[config.mk]
export PLATFORM = ihp-sg13g2
export DESIGN_NAME = uart_tx_fifo
export DESIGN_NICKNAME = d
export VERILOG_FILES = /design/src/rtl/uart_tx_fifo.sv
export SDC_FILE = /design/constraint.sdc
export NUM_CORES = 1
export LEC_CHECK = 0
export BUFFER_PORTS_ARGS = -buffer_cell sg13g2_buf_2
export CORE_UTILIZATION = 45
export DETAILED_ROUTE_END_ITERATION = 10
export SYNTH_ARGS = -nofsm -noshare
export SYNTH_HDL_FRONTEND = slang
export SYNTH_SLANG_ARGS = --single-unit
export TNS_END_PERCENT = 10
[constraint.sdc]
create_clock -name Clock -period 3.4 [get_ports Clock]
set_clock_uncertainty 0.2 [all_clocks]
set_input_delay 0.85 -clock Clock [delete_from_list [all_inputs] [get_ports Clock]]
set_output_delay 0.85 -clock Clock [all_outputs]
set_load 0.005 [all_outputs]
[src/rtl/uart_tx_fifo.sv]
`default_nettype none
// ============================================================================
// Module   : uart_tx_fifo
// Purpose  : UART transmitter with a TX FIFO, configurable data width,
//            runtime parity mode, 1/2 stop bits and a runtime baud divisor.
//            Frames queued in the FIFO are sent back-to-back with no idle gap.
// Ports    : Clock, Rst         - clock, synchronous active-high reset
//            Divisor            - clocks per bit minus 1
//            ParMode            - 00 none, 01 even, 10 odd, 11 none
//            StopBits           - 0 one stop bit, 1 two stop bits
//            Wr, Datain         - FIFO write strobe and payload
//            Full, Empty, Level - FIFO status (registered-count based)
//            out, busy          - serial line (idles high), frame in progress
//            Overflow           - sticky dropped-write flag (only when the
//                                 UART_TX_OVERFLOW_EN macro is defined)
// Revision : 1.0 - initial release
// ============================================================================
module uart_tx_fifo #(
    parameter int DATA_W     = 8,
    parameter int FIFO_DEPTH = 8,
    parameter int DIV_W      = 16
) (
    input  logic                          Clock,
    input  logic                          Rst,
    input  logic [DIV_W-1:0]              Divisor,
    input  logic [1:0]                    ParMode,
    input  logic                          StopBits,
    input  logic                          Wr,
    input  logic [DATA_W-1:0]             Datain,
    output logic                          Full,
    output logic                          Empty,
    output logic [$clog2(FIFO_DEPTH):0]   Level,
    output logic                          out,
`ifdef UART_TX_OVERFLOW_EN
    output logic                          busy,
    output logic                          Overflow
`else
    output logic                          busy
`endif
);

    localparam int ADDR_W = $clog2(FIFO_DEPTH);
    localparam int LVL_W  = ADDR_W + 1;
    localparam int BCNT_W = $clog2(DATA_W);

    typedef enum logic [2:0] {
        S_IDLE   = 3'd0,
        S_START  = 3'd1,
        S_DATA   = 3'd2,
        S_PARITY = 3'd3,
        S_STOP   = 3'd4
    } state_t;

    // ------------------------------------------------------------------
    // FIFO storage and pointers
    // ------------------------------------------------------------------
    logic [DATA_W-1:0] mem_q [FIFO_DEPTH];
    logic [ADDR_W-1:0] wr_ptr_q, wr_ptr_d;
    logic [ADDR_W-1:0] rd_ptr_q, rd_ptr_d;
    logic [LVL_W-1:0]  count_q,  count_d;

    logic              w_full;
    logic              w_empty;
    logic              w_wr_en;
    logic              w_pop;
    logic [DATA_W-1:0] w_head;

    assign w_full  = (count_q == LVL_W'(FIFO_DEPTH));
    assign w_empty = (count_q == '0);
    // A write while full is dropped even if a pop frees a slot this cycle.
    assign w_wr_en = Wr && !w_full;
    assign w_head  = mem_q[rd_ptr_q];

    assign Full  = w_full;
    assign Empty = w_empty;
    assign Level = count_q;

    always_comb begin
        wr_ptr_d = wr_ptr_q;
        rd_ptr_d = rd_ptr_q;
        count_d  = count_q;
        if (w_wr_en) begin
            wr_ptr_d = wr_ptr_q + ADDR_W'(1);
        end
        if (w_pop) begin
            rd_ptr_d = rd_ptr_q + ADDR_W'(1);
        end
        case ({w_wr_en, w_pop})
            2'b10:   count_d = count_q + LVL_W'(1);
            2'b01:   count_d = count_q - LVL_W'(1);
            default: count_d = count_q;
        endcase
    end

    always_ff @(posedge Clock) begin
        if (w_wr_en) begin
            mem_q[wr_ptr_q] <= Datain;
        end
    end

    // ------------------------------------------------------------------
    // Transmit FSM
    // ------------------------------------------------------------------
    state_t            state_q,    state_d;
    logic [DIV_W-1:0]  baud_q,     baud_d;
    logic [BCNT_W-1:0] bit_q,      bit_d;
    logic [DATA_W-1:0] shreg_q,    shreg_d;
    logic              par_q,      par_d;
    logic [DIV_W-1:0]  div_q,      div_d;
    logic [1:0]        pmode_q,    pmode_d;
    logic              stop2_q,    stop2_d;
    logic              stop_cnt_q, stop_cnt_d;
    logic              out_q,      out_d;
    logic              busy_q,     busy_d;

    logic              w_bit_end;
    logic              w_par_en;
    logic              w_load;

    assign w_bit_end = (baud_q == '0);
    assign w_par_en  = (pmode_q == 2'b01) || (pmode_q == 2'b10);

    always_comb begin
        state_d    = state_q;
        baud_d     = baud_q;
        bit_d      = bit_q;
        shreg_d    = shreg_q;
        par_d      = par_q;
        div_d      = div_q;
        pmode_d    = pmode_q;
        stop2_d    = stop2_q;
        stop_cnt_d = stop_cnt_q;
        out_d      = out_q;
        w_load     = 1'b0;
        w_pop      = 1'b0;

        case (state_q)
            S_IDLE: begin
                out_d = 1'b1;
                if (!w_empty) begin
                    w_load = 1'b1;
                end
            end
            S_START: begin
                if (w_bit_end) begin
                    state_d = S_DATA;
                    baud_d  = div_q;
                    bit_d   = '0;
                    out_d   = shreg_q[0];
                end else begin
                    baud_d = baud_q - DIV_W'(1);
                end
            end
            S_DATA: begin
                if (w_bit_end) begin
                    baud_d = div_q;
                    if (bit_q == BCNT_W'(DATA_W - 1)) begin
                        if (w_par_en) begin
                            state_d = S_PARITY;
                            // par_q holds the even-parity bit; odd mode inverts it.
                            out_d   = (pmode_q == 2'b10) ? ~par_q : par_q;
                        end else begin
                            state_d    = S_STOP;
                            out_d      = 1'b1;
                            stop_cnt_d = stop2_q;
                        end
                    end else begin
                        bit_d   = bit_q + BCNT_W'(1);
                        shreg_d = shreg_q >> 1;
                        out_d   = shreg_q[1];
                    end
                end else begin
                    baud_d = baud_q - DIV_W'(1);
                end
            end
            S_PARITY: begin
                if (w_bit_end) begin
                    state_d    = S_STOP;
                    baud_d     = div_q;
                    out_d      = 1'b1;
                    stop_cnt_d = stop2_q;
                end else begin
                    baud_d = baud_q - DIV_W'(1);
                end
            end
            S_STOP: begin
                if (w_bit_end) begin
                    if (stop_cnt_q) begin
                        // Second stop bit still to go.
                        stop_cnt_d = 1'b0;
                        baud_d     = div_q;
                    end else if (!w_empty) begin
                        w_load = 1'b1;
                    end else begin
                        state_d = S_IDLE;
                        out_d   = 1'b1;
                    end
                end else begin
                    baud_d = baud_q - DIV_W'(1);
                end
            end
            default: begin
                state_d = S_IDLE;
                out_d   = 1'b1;
            end
        endcase

        // Frame pop: head entry and line configuration are captured together
        // so mid-frame changes on the config inputs cannot affect this frame.
        if (w_load) begin
            w_pop      = 1'b1;
            shreg_d    = w_head;
            par_d      = ^w_head;
            div_d      = Divisor;
            baud_d     = Divisor;
            pmode_d    = ParMode;
            stop2_d    = StopBits;
            stop_cnt_d = 1'b0;
            state_d    = S_START;
            out_d      = 1'b0;
        end
    end

    assign busy_d = (state_d != S_IDLE);

    always_ff @(posedge Clock) begin
        if (Rst) begin
            state_q    <= S_IDLE;
            baud_q     <= '0;
            bit_q      <= '0;
            shreg_q    <= '0;
            par_q      <= 1'b0;
            div_q      <= '0;
            pmode_q    <= 2'b00;
            stop2_q    <= 1'b0;
            stop_cnt_q <= 1'b0;
            out_q      <= 1'b1;
            busy_q     <= 1'b0;
            wr_ptr_q   <= '0;
            rd_ptr_q   <= '0;
            count_q    <= '0;
        end else begin
            state_q    <= state_d;
            baud_q     <= baud_d;
            bit_q      <= bit_d;
            shreg_q    <= shreg_d;
            par_q      <= par_d;
            div_q      <= div_d;
            pmode_q    <= pmode_d;
            stop2_q    <= stop2_d;
            stop_cnt_q <= stop_cnt_d;
            out_q      <= out_d;
            busy_q     <= busy_d;
            wr_ptr_q   <= wr_ptr_d;
            rd_ptr_q   <= rd_ptr_d;
            count_q    <= count_d;
        end
    end

    assign out  = out_q;
    assign busy = busy_q;

`ifdef UART_TX_OVERFLOW_EN
    logic overflow_q, overflow_d;

    assign overflow_d = overflow_q | (Wr && w_full);

    always_ff @(posedge Clock) begin
        if (Rst) begin
            overflow_q <= 1'b0;
        end else begin
            overflow_q <= overflow_d;
        end
    end

    assign Overflow = overflow_q;
`endif

endmodule
`default_nettype wire

# After elaboration in Yosys (flattened, before gate mapping)

Memories as Yosys holds them, arrays and structs flattened. A register that Yosys moved wholly into a read port is not among the register bits.
Index checks and enable logic that the tools add are counted.

Memories: 1
Word-level logic and storage cells: 118
Output and inout bits: 8
Register bits after elaboration: 63
Input bits: 30
Bits in writable memories: 64

Memory list:

| name  | words | bits a word | rd ports | clocked after memory_dff | wr ports | RTL line | RTL |
|---|---|---|---|---|---|---|---|
| mem_q | 8     | 8           | 1        | 1                        | 1        | 57       | `logic [DATA_W-1:0] mem_q [FIFO_DEPTH];` |

Bitwise gates (word level): 1
Reduce and logical (&&, ||, !) cells: 21
Add/sub/neg operators: 6
Mux-type cells: 50
Equal/unequal tests: 25

Operator list:

| operator                                             | count |
|---|---|
| two-way mux 16 bit                                   | 4 |
| two-way mux 3 bit                                    | 14 |
| two-way mux 8 bit                                    | 4 |
| one-hot mux 16 bit (2 select lines)                  | 1 |
| two-way mux 1 bit                                    | 21 |
| inequality test 3 bit (second input constant)        | 6 |
| zero test 16 bit                                     | 1 |
| inequality test 2 bit (second input constant)        | 8 |
| subtractor 16 x 1 -> 16 bit (second input constant)  | 1 |
| one-hot mux 3 bit (5 select lines)                   | 1 |
| AND reduction 6 bit                                  | 2 |
| adder 3 x 1 -> 3 bit (second input constant)         | 3 |
| nonzero test 3 bit                                   | 3 |
| one-hot mux 4 bit (2 select lines)                   | 1 |
| nonzero test 2 bit                                   | 4 |
| parity 8 bit                                         | 1 |
| equality test 3 x 2 -> 1 bit (second input constant) | 2 |
| equality test 3 bit (second input constant)          | 2 |
| one-hot mux 3 bit (2 select lines)                   | 1 |
| adder 4 x 1 -> 4 bit (second input constant)         | 1 |
| equality test 2 x 1 -> 1 bit (second input constant) | 2 |
| equality test 2 bit (second input constant)          | 2 |
| equality test 4 bit (second input constant)          | 1 |
| zero test 4 bit                                      | 1 |
| other kinds (16)                                     | 16 |

# Logic depth before layout (Yosys ltp)

Gate-level depths: netlist (run 1).

Word-level depth: 8
Mapped depth: 11
Mapped depth without buffers: 6

# Worst setup path before layout (run 1)

OpenSTA, ideal clock, no wires.

Path kind: input to register
Start: input Wr
End: memory mem_q[3][4]
Path buffers: 1
Arrival: 1.551 ns
Stages on the path: 5
Data required time: 3.082 ns
Path slack: 1.531 ns
Setup time: 0.118 ns
Cells stage by stage: o21ai_1 > nor2_1 > nand3_1 > buf_1 > mux2_1

Longest elaborated chain between the ends: 3

Ends and longest elaborated chain:

| element                                 | RTL line | RTL |
|---|---|---|
| start, declared                         | 28       | `input logic Wr,` |
| logical AND 1 bit                       | 71       | `assign w_wr_en = Wr && !w_full;` |
| two-way mux 1 bit                       | 96       | `if (w_wr_en) begin` |
| two-way mux 1 bit (not written as such) | 97       | `mem_q[wr_ptr_q] <= Datain;` |
| end, declared                           | 57       |  |

Every way passes these cells.

# Worst setup path after layout (run 1)

Start: register baud_q[0]
End: register baud_q[1]

Longest elaborated chain between the ends: 5
Elaborated cells on any way between the ends: 11
Classes of those cells: 1 x add/sub; 1 x eq/ne; 6 x mux; 3 x reduce/logical

Ends and longest elaborated chain:

| element                                                                             | RTL line | RTL |
|---|---|---|
| start, declared                                                                     | 105      | `logic [DIV_W-1:0] baud_q, baud_d;` |
| start signal, assigned                                                              | 244      | `baud_q <= baud_d;` |
| parallel branches: the longest is 5 deep, another holds subtractor 16 x 1 -> 16 bit | n/a      |  |

Several ways; the timed one is not identified.
A chain may end at the register's enable or synchronous reset.

==> results of run 1 <==
power by group:
part	internal, µW	switching (µW)
sequential	2760	244
combinational	915	951
clock	1390	565
per-stage QoR:
stage	cell area (µm²)	setup WS (ps)	hold slack, ps
floorplan	13500	1530	72.5
global placement	13600	1010	84.9
detailed placement	13600	985	89.5
CTS	15100	1000	95.9
global route	15100	828	102
finish	15100	992	96.3
tightest hold or removal path, stage by stage, from the launching register on:
cell	delay, ps
dfrbpq_1	180
nand2_1	40
a21oi_1	50
Yosys cell counts (9+ instances only):
library cell / n
dfrbpq_1: 130
xnor2_1: 19
o21ai_1: 40
buf_1: 36
nor3_1: 13
mux4_1: 20
a221oi_1: 9
mux2_1: 78
a21oi_1: 66
nand3_1: 20
a22oi_1: 12
inv_1: 19
nor2_1: 34
xor2_1: 10
nand2_1: 54
kinds of logic (layout without fill, tap and decap cells):
kind of cell,count (synthesis),count (layout)
buffers and inverters,75,144
flip-flops,130,130
other,1,130
AO/OA/AOI/OAI,135,135
AND/OR/NAND/NOR,181,181
multiplexers,98,98
XOR/XNOR,29,29
state kept, by name, summed over array words and instances, names as in the netlist, named ones only:
name and cells:
out 1, par_q 1, Level 4, shreg_q 8
stop2_q 1, wr_ptr_q 3, bit_q 3, busy 1
state_q 3, pmode_q 2, div_q 16, baud_q 16
rd_ptr_q 3, mem_q 64, stop_cnt_q 1
cell usage in the layout (no fill, tap or decap), types with 3 or more instances in the layout:
cell type	n
buf_16	16
mux2_1	78
or2_1	8
a21o_1	8
xnor2_1	19
nor4_2	3
buf_8	33
and2_1	7
and3_1	6
buf_2	37
mux4_1	20
a22oi_1	12
a21oi_1	66
nor2b_1	5
or3_1	4
inv_1	21
nand2_2	3
nand3_1	20
nand4_1	3
xor2_1	10
nor3_1	13
dfrbpq_1	130
nand2_1	54
buf_1	37
tiehi	130
a221oi_1	9
o21ai_1	40
nand2b_1	8
nor2_1	34
layout make-up:
cell class                 instances  area, µm²  area share, %
clock buffer                      49       1500           9.97
tie                              130        943           6.26
multi-input combinational        443       5550           36.8
inverter                          19        103          0.686
clock inverter                     2       10.9         0.0722
timing repair buffer              74        604           4.01
sequential                       130       6370           42.2
worst max-delay path by stage:
stage | start | endpoint | slack, ps | cells after the start
finish | baud_q[0] | baud_q[1] | 990 | 8
global route | baud_q[0] | baud_q[1] | 830 | 8
CTS | baud_q[0] | baud_q[1] | 1000 | 8
detailed placement | Wr | mem_q[5][2] | 980 | 5
global placement | Wr | mem_q[5][2] | 1010 | 5
floorplan | Wr | mem_q[3][4] | 1530 | 5
routing by layer:
layer   vias to the layer above  part of all wire (%)  global-route usage, %
Metal3                       73                    43                   11.2
Metal4                        0                   2.2                  0.108
Metal5                        -                     0                      0
Metal2                     2301                    55                   18.7
Metal1                     2684                     -                      -
==> flow_metrics.tcl, run 1 <==
set metrics [dict create \
    synth_top_area_share_pct 50.6 \
    die_y_um 202 \
    synth_area_leaders "dfrbpq_1, mux2_1, mux4_1, a21oi_1, nand2_1" \
    grt_first_pass_wirelength_um 35000 \
    ys_seq_elements 130 \
    numCtsBuffers 49 \
    nets 877 \
    vias 5058 \
    r2r_slack_ps 990 \
    metal2_length_um 11900 \
    syn_area_per_cell_um2 19.4 \
    core-area_um2 27100 \
    drc 0 \
    cts.sinks 130 \
    yosys.area_share.simple_pct 12.9 \
    dieArea_um2 40900 \
    final_cells 847 \
    relSlewSlack_pct 75.3 \
    place.gp.congestion 0.461 \
    critPathKind "register to register" \
    whs_path_depth 2 \
    cellLeakagePower_uw 0.847 \
    crit_arrival_ps 2440 \
    tightestPinTransition_ps 619 \
    synth_cells 649 \
    final-setup-viol-count 0 \
    hp-start "div_q[10]" \
    cp_num_buf_inv 2 \
    antenna_found_initial 0 \
    crit_top_cell "buf_1" \
    routed_wl_um 21800 \
    peakVddDrop_mv 6.08 \
    p_total_uw 6830 \
    dr_wl_metal4_um 483 \
    path_clk_slew_ps 20 \
    end_kind "register" \
    synth-xor-area-share_pct 3.34 \
    rows 43 \
    synthMuxAreaShare_pct 17.3 \
    fillers 1416 \
    pin_count 38 \
    fp.dieW_um 202 \
    viasPerCell 5.97 \
    r2r-end "baud_q[1]" \
    n_tap_cell 0 \
    post-cts-setup-buffer-count 0 \
    violations "max-fanout violations" \
    drt_iter0_markers 308 \
    synth_compound_area_share_pct 10.5 \
    path_max_fanout 8 \
    ctsHoldBuffers 0 \
    grt_use_total_pct 7.29 \
    syn_to_final_growth_pct 19.8 \
    status "complete, but fails checks" \
    hold_viol 0 \
    fin_tns_setup_ps 0 \
    syn-cell-area_um2 12600 \
    drive_gt1_share_pct 11.6 \
    dp_hpwl_um 16100 \
    clockBufferDepth 3 \
    post-route-period-util_pct 70.8 \
    ys_seq_area_share_pct 50.6 \
    drv_fanout 1 \
    initial_core_util_pct 46.5 \
    min_to "div_q[10]" \
    synth_ff_type "dfrbpq_1" \
    dp_cells 796 \
    detail-route-antenna-nets 0 \
    hold_class "register to register" \
    reg2reg_depth 8 \
    crit_chain "nor4_2, nand4_1, o21ai_1, and2_1, buf_1, buf_1, mux2_1, a21oi_1" \
    crit_family "simple AND/OR/NAND/NOR gates" \
    grt_pass1_vias 5280 \
    wl_per_cell_um 25.7 \
    wl_metal3_um 9380 \
    grt-ovfl-total 0 \
    ys_warn_count 1 \
    max_freq_ghz 0.415 \
    cts_htree_levels 5 \
    rsz0062_at_grt "no" \
    maxCapViolCount 0 \
    root_buffer "buf_8" \
    post-route-min-period_ps 2410 \
    firstDrtPassIters 4 \
    slowest_stage "nand4_1" \
    p_per_area_nw_per_um2 453 \
    r2r_start "baud_q[0]" \
    post_cts_resized 0 \
    clk_latency_ps 370 \
    required_ps 3440 \
    utilization_pct 55.7 \
    slew_violations 0 \
    startpoint_type "register" \
    n_antenna_cell 0 \
    synth_comb_area_leader "multiplexers" \
    yosys.area.top_type "dfrbpq_1" \
    synth_cell_types 38 \
    portBuffers 37 \
    cts_tree "built" \
    grt_max_degree 17 \
    cpPeakStageDelay_ps 390 \
]
Note: power is estimated with default switching activity, not from simulation.
==> run 2, diff against run 1 <==
--- a/config.mk
+++ b/config.mk
@@ -8,6 +8,7 @@
 export BUFFER_PORTS_ARGS = -buffer_cell sg13g2_buf_2
 export CORE_UTILIZATION = 45
 export DETAILED_ROUTE_END_ITERATION = 10
+export PLACE_DENSITY = 0.66
 export SYNTH_ARGS = -nofsm -noshare
 export SYNTH_HDL_FRONTEND = slang
 export SYNTH_SLANG_ARGS = --single-unit
==> constraint.sdc (replaced) <==
create_clock -name Clock -period 2 [get_ports Clock]
set_clock_uncertainty 0.2 [all_clocks]
set_input_delay 0.5 -clock Clock [delete_from_list [all_inputs] [get_ports Clock]]
set_output_delay 0.5 -clock Clock [all_outputs]
set_load 0.005 [all_outputs]
==> flow_metrics.tcl, run 2 (synthesis gave the netlist of run 1 again) <==
set metrics [dict create \
    post-route-period-util_pct 90.4 \
    clk_latency_ps 380 \
    peakVddDrop_mv 9.42 \
    vias 5204 \
    place_area_um2 13900 \
    regMostFlops "mem_q" \
    initial_core_util_pct 46.5 \
    path_clk_slew_ps 20 \
    grt_first_pass_wirelength_um 36700 \
    top_regs "mem_q x64, baud_q x16, div_q x16" \
    core-area_um2 27100 \
    fin_tns_setup_ps 0 \
    grt_pass1_vias 5467 \
    crit_arrival_ps 1860 \
    final_cells 871 \
    violations "max-fanout violations" \
    pin_count 38 \
    tightestPinTransition_ps 327 \
    wl_per_cell_um 26.3 \
    dr_wl_metal4_um 614 \
    drt_iter0_markers 273 \
    cts.sinks 130 \
    n_tap_cell 0 \
    fp.dieW_um 202 \
    critPathKind "register to register" \
    stdcell_area_um2 15400 \
    die_y_um 202 \
    drive_gt1_share_pct 13.5 \
    n_antenna_cell 0 \
    maxCapViolCount 0 \
    ctsHoldBuffers 0 \
    largest_reg_flops 64 \
    numCtsBuffers 49 \
    rsz0062_at_grt "no" \
    routed_wl_um 22900 \
    antenna_found_initial 0 \
    syn_to_final_growth_pct 22.3 \
    status "complete, but fails checks" \
    hold_viol 0 \
    final_cell_mix "dfrbpq_1, tiehi, mux2_1" \
    firstDrtPassIters 4 \
    startpoint_type "register" \
    place.gp.congestion 0.491 \
    dp_cells 817 \
    clockBufferDepth 3 \
    wl_metal3_um 9820 \
    grt_max_degree 17 \
    nets 901 \
    fillers 1431 \
    metal2_length_um 12500 \
    detail-route-antenna-nets 0 \
    p_per_area_nw_per_um2 772 \
    grt-ovfl-total 0 \
    slew_violations 0 \
    cellLeakagePower_uw 0.826 \
    hold_ws_ps 94.0 \
    rows 43 \
    cts_tree "built" \
    dp_hpwl_um 16800 \
    root_buffer "buf_8" \
    dieArea_um2 40900 \
    relSlewSlack_pct 86.9 \
    post-route-min-period_ps 1810 \
    required_ps 2050 \
    drv_fanout 1 \
    viasPerCell 5.97 \
    drc 0 \
    cts_htree_levels 5 \
    final-setup-viol-count 0 \
    hold_class "register to register" \
    end_kind "register" \
    portBuffers 37 \
    path_max_fanout 6 \
    max_freq_ghz 0.553 \
    grt_use_total_pct 7.69 \
]
-- run 2: changes by cell type in the layout (fill, tap and decap cells not counted), sizes merged --
cell  before  now
buf      123  147
-- run 2: worst paths after layout --
check,start,slack [ps],end,cells after the start
max,baud_q[9],190,bit_q[1],7
min,div_q[3],90,div_q[3],2
max reg2reg,baud_q[9],190,bit_q[1],7
min reg2reg,div_q[3],90,div_q[3],2
-- run 2: cell type report --
cell class                 count  area (µm²)  share of cell area (%)
clock buffer                  49        1500                    9.76
clock inverter                 2        10.9                  0.0707
multi-input combinational    443        5550                    36.0
sequential                   130        6370                    41.3
tie                          130         943                    6.12
inverter                      19         103                   0.671
timing repair buffer          98         925                    6.01
-- run 2: per-stage QoR --
| stage | total power [µW] | setup WS (ps) | util (%) |
|---|---|---|---|
| 6_report | 11900 | 192 | 56.9 |
| 5_1_grt | 12500 | 58.7 | 56.9 |
| 4_1_cts | 11900 | 162 | 56.8 |
| 3_5_place_dp | 8580 | 144 | 51.2 |
| 3_3_place_gp | 8470 | 148 | 51.2 |
| 2_1_floorplan | 7700 | 395 | - |
-- run 2: where the power goes --
group          total [µW]  internal, µW  switching, µW
clock                3330          2370            958
sequential           5090          4690            399
combinational        3480          1760           1720
-- run 2: worst max-delay path, stage by stage, from the launching register on --
cell      delay (ps)
dfrbpq_1         200
nor3_1           190
nand4_1          140
buf_1            150
nor2_1           250
nand3_1          260
or4_1            230
a21oi_1           70
-- run 2: what timing repair did --
item                       CTS  global route
resized for setup            0             1
setup endpoints to repair    0             2
setup buffers                0             3
-- run 2: per-layer routing --
| layer | share of wire, % | track usage, % |
|---|---|---|
| Metal5 | 0.013 | 0 |
| Metal4 | 2.7 | 0.162 |
| Metal3 | 43 | 11.8 |
| Metal2 | 54 | 19.7 |
